--- config.mk ---
export PLATFORM = asap7
export DESIGN_NAME = mole_scheduler
export DESIGN_NICKNAME = d
export VERILOG_FILES = /design/src/rtl/mole_pkg.sv /design/src/rtl/mole_lfsr.sv /design/src/rtl/mole_scheduler.sv
export SDC_FILE = /design/constraint.sdc
export NUM_CORES = 1
export LEC_CHECK = 0
export BUFFER_PORTS_ARGS = -buffer_cell BUFx2_ASAP7_75t_R
export CORE_UTILIZATION = 45
export CORNER = BC
export CTS_BUF_LIST = BUFx16f_ASAP7_75t_R
export DETAILED_ROUTE_END_ITERATION = 12
export PLACE_DENSITY = 0.7
export REMOVE_ABC_BUFFERS = 1
export SYNTH_ARGS = -nofsm -noshare
export SYNTH_HDL_FRONTEND = slang
export SYNTH_SLANG_ARGS = --single-unit
--- constraint.sdc ---
# times in ps, capacitances in fF
create_clock -name clk -period 350 [get_ports clk]
set_clock_uncertainty 20 [all_clocks]
set_input_delay 17.5 -clock clk [delete_from_list [all_inputs] [get_ports clk]]
set_output_delay 17.5 -clock clk [all_outputs]
set_load 0.5 [all_outputs]
--- src/rtl/mole_pkg.sv ---
// rtl/mole_pkg.sv - shared encodings for the mole scheduler
package mole_pkg;

    typedef enum logic [2:0] {
        ST_IDLE = 3'd0,
        ST_GAP  = 3'd1,
        ST_PICK = 3'd2,
        ST_SHOW = 3'd3,
        ST_DONE = 3'd4
    } state_t;

    localparam logic [3:0] DIFF_EASY = 4'd0;
    localparam logic [3:0] DIFF_MED  = 4'd1;
    localparam logic [3:0] DIFF_HARD = 4'd2;

    // Fibonacci taps 16,14,13,11 expressed as bit positions 15,13,12,10
    localparam logic [15:0] LFSR_TAPS = 16'hB400;

    // prev_pos value meaning "no mole shown yet"
    localparam logic [4:0] NO_POS = 5'd31;

endpackage

--- src/rtl/mole_lfsr.sv ---
// rtl/mole_lfsr.sv - 16-bit Fibonacci LFSR, advances on request
module mole_lfsr
    import mole_pkg::*;
#(
    parameter logic [15:0] SEED = 16'hACE1
) (
    input  logic        clk,
    input  logic        rst_n,
    input  logic        advance,
    output logic [15:0] value
);

    // shift left, feeding back the xor of the tapped bits
    always_ff @(posedge clk or negedge rst_n) begin
        if (!rst_n) begin
            value <= SEED;
        end else if (advance) begin
            value <= {value[14:0], ^(value & LFSR_TAPS)};
        end
    end

endmodule

--- src/rtl/mole_scheduler.sv ---
// rtl/mole_scheduler.sv - mole presentation, timing and hit/miss scoring
module mole_scheduler
    import mole_pkg::*;
#(
    parameter int          CLKS_PER_MS   = 50000,
    parameter int          NUM_HOLES     = 18,
    parameter int          ROUND_MOLES   = 20,
    parameter int          DWELL_EASY_MS = 2000,
    parameter int          DWELL_MED_MS  = 1000,
    parameter int          DWELL_HARD_MS = 600,
    parameter int          GAP_MS        = 250,
    parameter logic [15:0] LFSR_SEED     = 16'hACE1
) (
    input  logic                 clk,
    input  logic                 rst_n,
    input  logic                 start,
    input  logic                 abort,
    input  logic [3:0]           difficulty,
    input  logic                 hit,
    output logic [4:0]           mole_position,
    output logic                 mole_active,
    output logic [NUM_HOLES-1:0] mole_leds,
    output logic                 new_mole,
    output logic [7:0]           hits,
    output logic [7:0]           misses,
    output logic [7:0]           moles_shown,
    output logic                 round_done
);

    localparam logic [15:0]          PRESC_MAX = 16'(CLKS_PER_MS - 1);
    localparam logic [15:0]          GAP_LAST  = 16'(GAP_MS - 1);
    localparam logic [5:0]           HOLES     = 6'(NUM_HOLES);
    localparam logic [7:0]           LAST_MOLE = 8'(ROUND_MOLES);
    localparam logic [NUM_HOLES-1:0] LED_ONE   = NUM_HOLES'(1);

    state_t      state;
    state_t      state_next;
    logic [15:0] presc;
    logic [15:0] ms_cnt;
    logic [15:0] dwell_ms;
    logic [15:0] dwell_sel;
    logic [4:0]  prev_pos;
    logic [15:0] lfsr_value;
    logic [4:0]  cand;
    logic        accept;
    logic        ms_tick;
    logic        gap_done;
    logic        dwell_done;
    logic        unused_lfsr_bits;

    mole_lfsr #(
        .SEED (LFSR_SEED)
    ) u_lfsr (
        .clk     (clk),
        .rst_n   (rst_n),
        .advance (state == ST_PICK),
        .value   (lfsr_value)
    );

    assign cand             = lfsr_value[4:0];
    assign unused_lfsr_bits = ^lfsr_value[15:5];
    assign accept           = ({1'b0, cand} < HOLES) && (cand != prev_pos);
    assign ms_tick          = (presc == PRESC_MAX);
    // a limit is "reached" on the tick that would carry the counter onto it
    assign gap_done         = ms_tick && (ms_cnt == GAP_LAST);
    assign dwell_done       = ms_tick && (ms_cnt == dwell_ms - 16'd1);

    // dwell lookup; unknown difficulty codes fall back to easy
    always_comb begin
        dwell_sel = 16'(DWELL_EASY_MS);
        case (difficulty)
            DIFF_MED:  dwell_sel = 16'(DWELL_MED_MS);
            DIFF_HARD: dwell_sel = 16'(DWELL_HARD_MS);
            default:   dwell_sel = 16'(DWELL_EASY_MS);
        endcase
    end

    // next-state decision; abort beats every other request in active states
    always_comb begin
        state_next = state;
        case (state)
            ST_IDLE, ST_DONE: begin
                if (start && !abort) state_next = ST_GAP;
            end
            ST_GAP: begin
                if (abort)         state_next = ST_IDLE;
                else if (gap_done) state_next = ST_PICK;
            end
            ST_PICK: begin
                if (abort)       state_next = ST_IDLE;
                else if (accept) state_next = ST_SHOW;
            end
            ST_SHOW: begin
                if (abort) begin
                    state_next = ST_IDLE;
                end else if (hit || dwell_done) begin
                    state_next = (moles_shown == LAST_MOLE) ? ST_DONE : ST_GAP;
                end
            end
            default: state_next = ST_IDLE;
        endcase
    end

    // state register
    always_ff @(posedge clk or negedge rst_n) begin
        if (!rst_n) state <= ST_IDLE;
        else        state <= state_next;
    end

    // ms timebase, restarted on every state entry
    always_ff @(posedge clk or negedge rst_n) begin
        if (!rst_n) begin
            presc  <= '0;
            ms_cnt <= '0;
        end else if (state_next != state) begin
            presc  <= '0;
            ms_cnt <= '0;
        end else if (ms_tick) begin
            presc  <= '0;
            ms_cnt <= ms_cnt + 16'd1;
        end else begin
            presc  <= presc + 16'd1;
        end
    end

    // registered outputs, scoring and mole latching
    always_ff @(posedge clk or negedge rst_n) begin
        if (!rst_n) begin
            mole_position <= '0;
            mole_active   <= 1'b0;
            mole_leds     <= '0;
            new_mole      <= 1'b0;
            hits          <= '0;
            misses        <= '0;
            moles_shown   <= '0;
            round_done    <= 1'b0;
            prev_pos      <= NO_POS;
            dwell_ms      <= '0;
        end else begin
            new_mole   <= 1'b0;
            round_done <= (state_next == ST_DONE);
            if ((state == ST_IDLE || state == ST_DONE) && state_next == ST_GAP) begin
                hits        <= '0;
                misses      <= '0;
                moles_shown <= '0;
            end
            if (state == ST_PICK && state_next == ST_SHOW) begin
                mole_position <= cand;
                prev_pos      <= cand;
                dwell_ms      <= dwell_sel;
                moles_shown   <= moles_shown + 8'd1;
                new_mole      <= 1'b1;
                mole_active   <= 1'b1;
                mole_leds     <= LED_ONE << cand;
            end
            if (state == ST_SHOW && state_next != ST_SHOW) begin
                mole_active <= 1'b0;
                mole_leds   <= '0;
                if (!abort) begin
                    if (hit) begin
                        if (hits != 8'hFF) hits <= hits + 8'd1;
                    end else if (misses != 8'hFF) begin
                        misses <= misses + 8'd1;
                    end
                end
            end
        end
    end

endmodule

==> results of run 1 <==
[where the power goes]
| part | internal (mW) | leakage, nW | total [mW] | switching [mW] |
|---|---|---|---|---|
| logic | 0.0647 | 39.6 | 0.136 | 0.0717 |
| clock network | 0.249 | 3.48 | 0.453 | 0.204 |
| registers | 0.326 | 11.7 | 0.343 | 0.0175 |
[area by class of cell]
type                       count  area share (%)
timing repair buffer          95           6.998
multi-input combinational    382           37.93
inverter                      84           3.513
sequential                   111           40.23
tie                          111           4.642
tap                          102           2.844
clock inverter                 7           1.073
clock buffer                   9           2.760
[state kept, by name, summed over array words and instances (netlist names)]
signal         flops
u_lfsr.value      16
mole_leds         18
moles_shown        8
ms_cnt            16
presc             16
round_done         1
state              2
dwell_ms           6
mole_position      5
misses             8
prev_pos           5
new_mole           1
hits               8
mole_active        1
[what timing repair did]
item,in CTS,in global routing
pin swaps,0,1
endpoints found under the hold margin,36,0
setup buffers,0,5
setup endpoints to repair,6,24
resized for setup,1,0
hold buffers,14,0
[critical path, cell delays in order (launching register included)]
cell and delay [ps]:
DFFASRHQNx1_ASAP7_75t_R 45, OR4x2_ASAP7_75t_R 37, OR5x1_ASAP7_75t_R 37, OR4x2_ASAP7_75t_R 31
OR5x1_ASAP7_75t_R 36, OA21x2_ASAP7_75t_R 24, OR3x1_ASAP7_75t_R 21, OA211x2_ASAP7_75t_R 28
BUFx6f_ASAP7_75t_R 19, AND2x4_ASAP7_75t_R 24
[cells by family after synthesis]
kind of cell / share of synthesized area [%]
AND/OR/NAND/NOR: 23.41
AO/OA/AOI/OAI: 16.61
buffers and inverters: 6.877
flip-flops: 47.94
XOR/XNOR: 5.116
other: 0.04983
[worst max path at each step]
stage / from / to / slack (ps) / depth (start not counted)
6_report: presc[2]$_DFF_PN0_ / ms_cnt[12]$_DFFE_PN0P_ / 8 / 9
5_1_grt: presc[2]$_DFF_PN0_ / ms_cnt[1]$_DFFE_PN0P_ / 0.8 / 9
4_1_cts: presc[2]$_DFF_PN0_ / hits[4]$_DFF_PN0_ / 6 / 8
3_5_place_dp: presc[2]$_DFF_PN0_ / hits[4]$_DFF_PN0_ / -3 / 8
3_3_place_gp: presc[2]$_DFF_PN0_ / hits[4]$_DFF_PN0_ / 6 / 8
2_1_floorplan: u_lfsr.value[4]$_DFFE_PN0P_ / presc[15]$_DFF_PN0_ / -98 / 9
[per-layer routing]
layer,track usage [%],share of wire (%)
M7,0,0
M6,0,0
M5,1.428,1.6
M4,2.193,8.8
M3,16.49,51
M2,19.18,38
[synth_stat cells]
cell type and n:
DFFASRHQNx1_ASAP7_75t_R 111, INVx1_ASAP7_75t_R 84, AND3x1_ASAP7_75t_R 39, AO21x1_ASAP7_75t_R 38, NAND2x1_ASAP7_75t_R 37, OR3x1_ASAP7_75t_R 28
AND2x2_ASAP7_75t_R 27, AO32x1_ASAP7_75t_R 27, BUFx2_ASAP7_75t_R 24, NOR2x1_ASAP7_75t_R 22, AOI21x1_ASAP7_75t_R 21, OR4x1_ASAP7_75t_R 18
OA21x2_ASAP7_75t_R 17, OR2x2_ASAP7_75t_R 16, XNOR2x2_ASAP7_75t_R 15, OAI21x1_ASAP7_75t_R 13, XOR2x2_ASAP7_75t_R 13, OR5x1_ASAP7_75t_R 10
AND4x1_ASAP7_75t_R 9, OA211x2_ASAP7_75t_R 8, AND2x4_ASAP7_75t_R 5, AO22x1_ASAP7_75t_R 4, BUFx6f_ASAP7_75t_R 3, OR3x2_ASAP7_75t_R 3
BUFx3_ASAP7_75t_R 2, OR4x2_ASAP7_75t_R 2, AND5x1_ASAP7_75t_R 1, AO211x2_ASAP7_75t_R 1, AO21x2_ASAP7_75t_R 1, AO221x1_ASAP7_75t_R 1
AO33x2_ASAP7_75t_R 1, AOI211x1_ASAP7_75t_R 1, AOI22x1_ASAP7_75t_R 1, NAND3x1_ASAP7_75t_R 1, NOR3x1_ASAP7_75t_R 1, OR3x4_ASAP7_75t_R 1
TIEHIx1_ASAP7_75t_R 1
[stage by stage]
step / worst slack (ps) / area [µm²] / cells
floorplan: -98.09 / 90.22 / 688
detailed placement: -2.696 / 99.06 / 866
global route: 0.7600 / 104.6 / 901
global placement: 5.715 / 99.06 / 866
finish: 7.923 / 104.6 / 901
CTS: 6.129 / 104.1 / 896
==> flow_metrics.py, run 1 <==
metrics = {
    "critical_path": {
        "timing.reg2reg.worst_path_depth": 9,
        "critical_path_peak_fanout": 32,
        "arrival_ps": 356,
        "rr_endpoint": "ms_cnt[12]$_DFFE_PN0P_",
        "crit_path_start_kind": "flop",
        "worstSetupEndpointType": "flop",
        "reg2reg_start": "presc[2]$_DFF_PN0_",
        "regToRegSetupSlack_ps": 8,
        "start_to_end_type_of_the_worst_setup_path": "flop to flop",
        "worstPathRequired_ps": 364,
    },
    "timing": {
        "report.final.setup_viol": 0,
        "setup-tns-final_ps": 0,
        "whs_ps": -3.071,
        "final-max-slew-violation-count": 0,
        "hold_viol_final": 4,
        "fmax_mhz": 2923,
        "grt_setup_unrepaired": "no",
        "max_slew_margin_pct": 42.10,
        "worstMarginPinSlew_ps": 185.3,
        "crit_share_post_route_pct": 97.74,
        "period_needed_ps": 342.1,
    },
    "grt": {
        "first_global_vias": 5723,
        "grt_pass1_wl_um": 2772,
        "grt_max_degree": 47,
        "grt_util_all_layers_pct": 8.051,
        "grt_remaining_overflow": 0,
    },
    "detailed_routing": {
        "finalWirelength_um": 1662,
        "drtIter0Drc": 182,
        "detailroute.wirelength.m4_um": 147,
        "antenna_left": 0,
        "wl_m3_um": 855,
        "drt_pass1_iterations": 4,
        "num_vias": 6244,
        "detail_route.wl_per_cell_um": 1.845,
        "drt-m2-wl_um": 632,
        "post_route_drc_violation_count": 0,
        "drt-vias-per-instance": 6.930,
    },
    "logic_synthesis": {
        "ys_ff_latch": 111,
        "avgSynthCellArea_um2": 0.1446,
        "synthesis.instances": 607,
        "synthDominantAreaCellType": "DFFASRHQNx1_ASAP7_75t_R",
        "synth_top_area_share_pct": 47.94,
        "ys.warnings.count": 1,
        "post_synth_instance_area_um2": 87.77,
        "post_synth_num_cell_types": 37,
        "post_synth_main_area_contributors": "DFFASRHQNx1_ASAP7_75t_R (48%), INVx1_ASAP7_75t_R (4.2%), AND3x1_ASAP7_75t_R (3.9%), AO21x1_ASAP7_75t_R (3.8%), NAND2x1_ASAP7_75t_R (3.7%)",
        "ys_seq_area_share_pct": 47.94,
    },
    "clocking": {
        "cts_buffer_depth": 2,
        "cts.htree.levels": 3,
        "clk_pin_slew_ps": 11,
        "cts_sinks": 111,
        "clk_root_buffer_cell": "BUFx16f_ASAP7_75t_R",
        "cts_inserted_buffers": 9,
        "later_pin_clock_latency_in_the_skew_report_ps": 40,
        "cts_tree": "done",
    },
    "final_layout": {
        "seqCellArea_um2": 42.08,
        "insertedDiodeCount": 0,
        "fin_nets": 803,
        "layout-area-overhead-vs-synth_pct": 19.15,
        "postLayoutCoreUtil_pct": 54.51,
        "layout_filler_cell_count": 978,
        "final_layout_size_suffix_gt1_share_pct": 27.78,
        "multi_input_area_um2": 39.67,
        "most-common-layout-cells": "DFFASRHQNx1_ASAP7_75t_R (111), TIEHIx1_ASAP7_75t_R (111), INVx1_ASAP7_75t_R (84), BUFx2_ASAP7_75t_R (72), AND3x1_ASAP7_75t_R (39)",
    },
    "worst_hold_path": {
        "worst_hold_path_type": "primary input to asynchronous set/reset pin",
    },
    "power_and_ir_drop": {
        "p_per_area_nw_per_um2": 8913,
        "total_power_uw": 932.2,
        "static-leakage-power_nw": 54.75,
        "max-vdd-ir-drop_mv": 4.399,
    },
    "floorplanning": {
        "core_um2": 191.8,
        "initial_utilization_pct": 45.75,
        "boundaryPins": 59,
        "std_cell_rows": 51,
        "total_die_area_um2": 254.9,
        "die_height_um": 15.97,
        "fp.dieW_um": 15.97,
    },
    "run": {
        "maxCapViolations": 0,
    },
    "placement": {
        "port-buffer-count": 58,
        "place.detailed.hpwl_um": 1214,
        "routabilityCongestion": 0.5425,
    },
    "run_status": {
        "status": "finished with violations",
        "failed_checks": "hold timing",
    },
}
Power figures use the tool's default switching activity.
==> run 2, diff against run 1 <==
--- a/config.mk
+++ b/config.mk
@@ -6,6 +6,7 @@
 export NUM_CORES = 1
 export LEC_CHECK = 0
 export BUFFER_PORTS_ARGS = -buffer_cell BUFx2_ASAP7_75t_R
+export CORE_ASPECT_RATIO = 0.6
 export CORE_UTILIZATION = 45
 export CORNER = BC
 export CTS_BUF_LIST = BUFx16f_ASAP7_75t_R
==> run 2 against run 1 <==
The run now ends clean. Register-to-register slack lost 8 ps. Non-clock buffer count shrank 7. Design area shrank 1.8%. Sequential power is essentially flat. Count of clock-buffer cells in the layout is the same. Largest cell class unchanged.
==> flow_metrics.py, run 2 (same netlist as run 1, synthesis figures left out) <==
metrics = {
    "clocking": {
        "later_pin_clock_latency_in_the_skew_report_ps": 40,
        "clk_pin_slew_ps": 10,
        "cts_buffer_depth": 2,
        "cts.htree.levels": 3,
        "cts_sinks": 111,
        "clk_root_buffer_cell": "BUFx16f_ASAP7_75t_R",
        "cts_post_setup_buffers_inserted": 0,
        "cts_inserted_buffers": 9,
        "cts_tree": "done",
    },
    "timing": {
        "timing.final.ws_setup_ps": 0.1962,
        "fmax_mhz": 2859,
        "crit_share_post_route_pct": 99.94,
        "worstMarginPinSlew_ps": 212.6,
        "grt_setup_unrepaired": "no",
        "report.final.setup_viol": 0,
        "hold_viol_final": 0,
        "period_needed_ps": 349.8,
        "max_slew_margin_pct": 33.56,
        "final-max-slew-violation-count": 0,
    },
    "final_layout": {
        "final_layout_size_suffix_gt1_share_pct": 27.05,
        "largest_register_ffs": 18,
        "top_register": "mole_leds",
        "fin_cells": 869,
        "finish.instance_area_um2": 102.7,
        "most-common-layout-cells": "DFFASRHQNx1_ASAP7_75t_R (111), TIEHIx1_ASAP7_75t_R (111), INVx1_ASAP7_75t_R (85), BUFx2_ASAP7_75t_R (73), AND3x1_ASAP7_75t_R (39)",
        "fin_nets": 796,
        "layout_filler_cell_count": 966,
        "insertedDiodeCount": 0,
        "layout-area-overhead-vs-synth_pct": 17.01,
    },
    "placement": {
        "routabilityCongestion": 0.5803,
        "place.detailed.hpwl_um": 1288,
        "placed_cells_incl_taps": 839,
        "place_ws_ps": -0.4119,
        "placed_cell_area_um2": 98.09,
        "port-buffer-count": 58,
    },
    "grt": {
        "grt_pass1_wl_um": 2799,
        "first_global_vias": 5772,
        "grt_max_degree": 55,
        "grt_remaining_overflow": 0,
        "grt_util_all_layers_pct": 8.353,
    },
    "floorplanning": {
        "boundaryPins": 59,
        "initial_utilization_pct": 46.35,
        "core_um2": 189.4,
        "total_die_area_um2": 256.7,
        "std_cell_rows": 39,
        "die_height_um": 12.82,
        "fp.dieW_um": 20.03,
    },
    "critical_path": {
        "worstPathRequired_ps": 365,
        "worstPathBufferInverterCount": 1,
        "critical_path_peak_fanout": 32,
        "worstPathCellList": "OR4x2, OR5x1, OR4x2, OR5x1, OA21x2, OR3x1, OA211x2, BUFx10, AND2x4",
        "crit_path_start_kind": "flop",
        "cp_top_family": "simple AND/OR/NAND/NOR gates",
        "arrival_ps": 364,
        "critical_path.max_stage_delay_ps": 49,
        "worstSetupEndpointType": "flop",
        "cpMaxStageDelayCell": "DFFASRHQNx1_ASAP7_75t_R",
        "start_to_end_type_of_the_worst_setup_path": "flop to flop",
        "regToRegSetupSlack_ps": 0.2,
    },
    "detailed_routing": {
        "finalWirelength_um": 1724,
        "post_route_drc_violation_count": 0,
        "wl_m3_um": 750,
        "drt-m2-wl_um": 722,
        "num_vias": 6391,
        "drt-vias-per-instance": 7.354,
        "drt_pass1_iterations": 4,
        "drtIter0Drc": 136,
        "detail_route.wl_per_cell_um": 1.984,
        "detailroute.wirelength.m4_um": 211,
        "antenna_left": 0,
    },
    "worst_hold_path": {
        "worst_hold_path_type": "primary input to asynchronous set/reset pin",
    },
    "power_and_ir_drop": {
        "total_power_uw": 896.8,
        "static-leakage-power_nw": 53.60,
        "max-vdd-ir-drop_mv": 4.293,
        "p_per_area_nw_per_um2": 8732,
    },
    "run_status": {
        "status": "complete, no violations",
    },
    "run": {
        "maxCapViolations": 0,
    },
}
-- run 2: cell count changes in the layout (fill, tap and decap cells not counted), sizes merged --
cell,previous run,this run
BUF,104,97
CKINVDC,2,0
INV,89,90
-- run 2: final cells by class --
type	count	area, µm²	share of cell area, %
sequential	111	42.08	40.97
multi-input combinational	382	39.80	38.76
tap	78	2.274	2.215
tie	111	4.855	4.727
clock buffer	9	2.887	2.811
timing repair buffer	88	6.751	6.573
inverter	84	3.674	3.577
clock inverter	6	0.3791	0.3691
-- run 2: routing by layer --
layer  share of wire [%]  track usage, %
M7                     0               0
M6                     0               0
M5                   2.3           2.277
M4                    12           2.546
M3                    44           14.42
M2                    42           22.15
-- run 2: worst register-to-register path, stage by stage (launching register included) --
cell	delay [ps]
DFFASRHQNx1_ASAP7_75t_R	49
OR4x2_ASAP7_75t_R	41
OR5x1_ASAP7_75t_R	38
OR4x2_ASAP7_75t_R	31
OR5x1_ASAP7_75t_R	37
OA21x2_ASAP7_75t_R	26
OR3x1_ASAP7_75t_R	22
OA211x2_ASAP7_75t_R	28
BUFx10_ASAP7_75t_R	21
AND2x4_ASAP7_75t_R	34
-- run 2: timing repair --
action | CTS | global route
resized for setup | 1 | 2
setup endpoints to repair | 6 | 6
pin swaps | 0 | 1
hold endpoints to repair | 27 | 0
hold buffers | 15 | 0
-- run 2: power by group --
| part | internal (mW) | switching, mW |
|---|---|---|
| Combinational | 0.0600 | 0.0703 |
| Clock | 0.240 | 0.182 |
| Sequential | 0.326 | 0.0185 |
| Total | 0.626 | 0.271 |
-- run 2: worst paths after layout --
kind / start / endpoint / cells past startpoint
max: presc[2]$_DFF_PN0_ / ms_cnt[9]$_DFFE_PN0P_ / 9
min: rst_n / u_lfsr.value[1]$_DFFE_PN0P_ / 2
max reg2reg: presc[2]$_DFF_PN0_ / ms_cnt[9]$_DFFE_PN0P_ / 9
min reg2reg: u_lfsr.value[8]$_DFFE_PN0P_ / u_lfsr.value[8]$_DFFE_PN0P_ / 1
max in group asynchronous: rst_n / hits[1]$_DFF_PN0_ / 3
min in group clk: start / round_done$_DFF_PN0_ / 5
-- run 2: per-stage QoR --
step	util, %	setup TNS [ps]	hold WS (ps)
after floorplan	-	-3433	-28.29
after global placement	51.81	0	18.50
after detailed placement	51.81	-0.5325	19.09
after CTS	54.14	0	1.865
after global routing	54.24	0	4.113
final	54.24	0	1.383
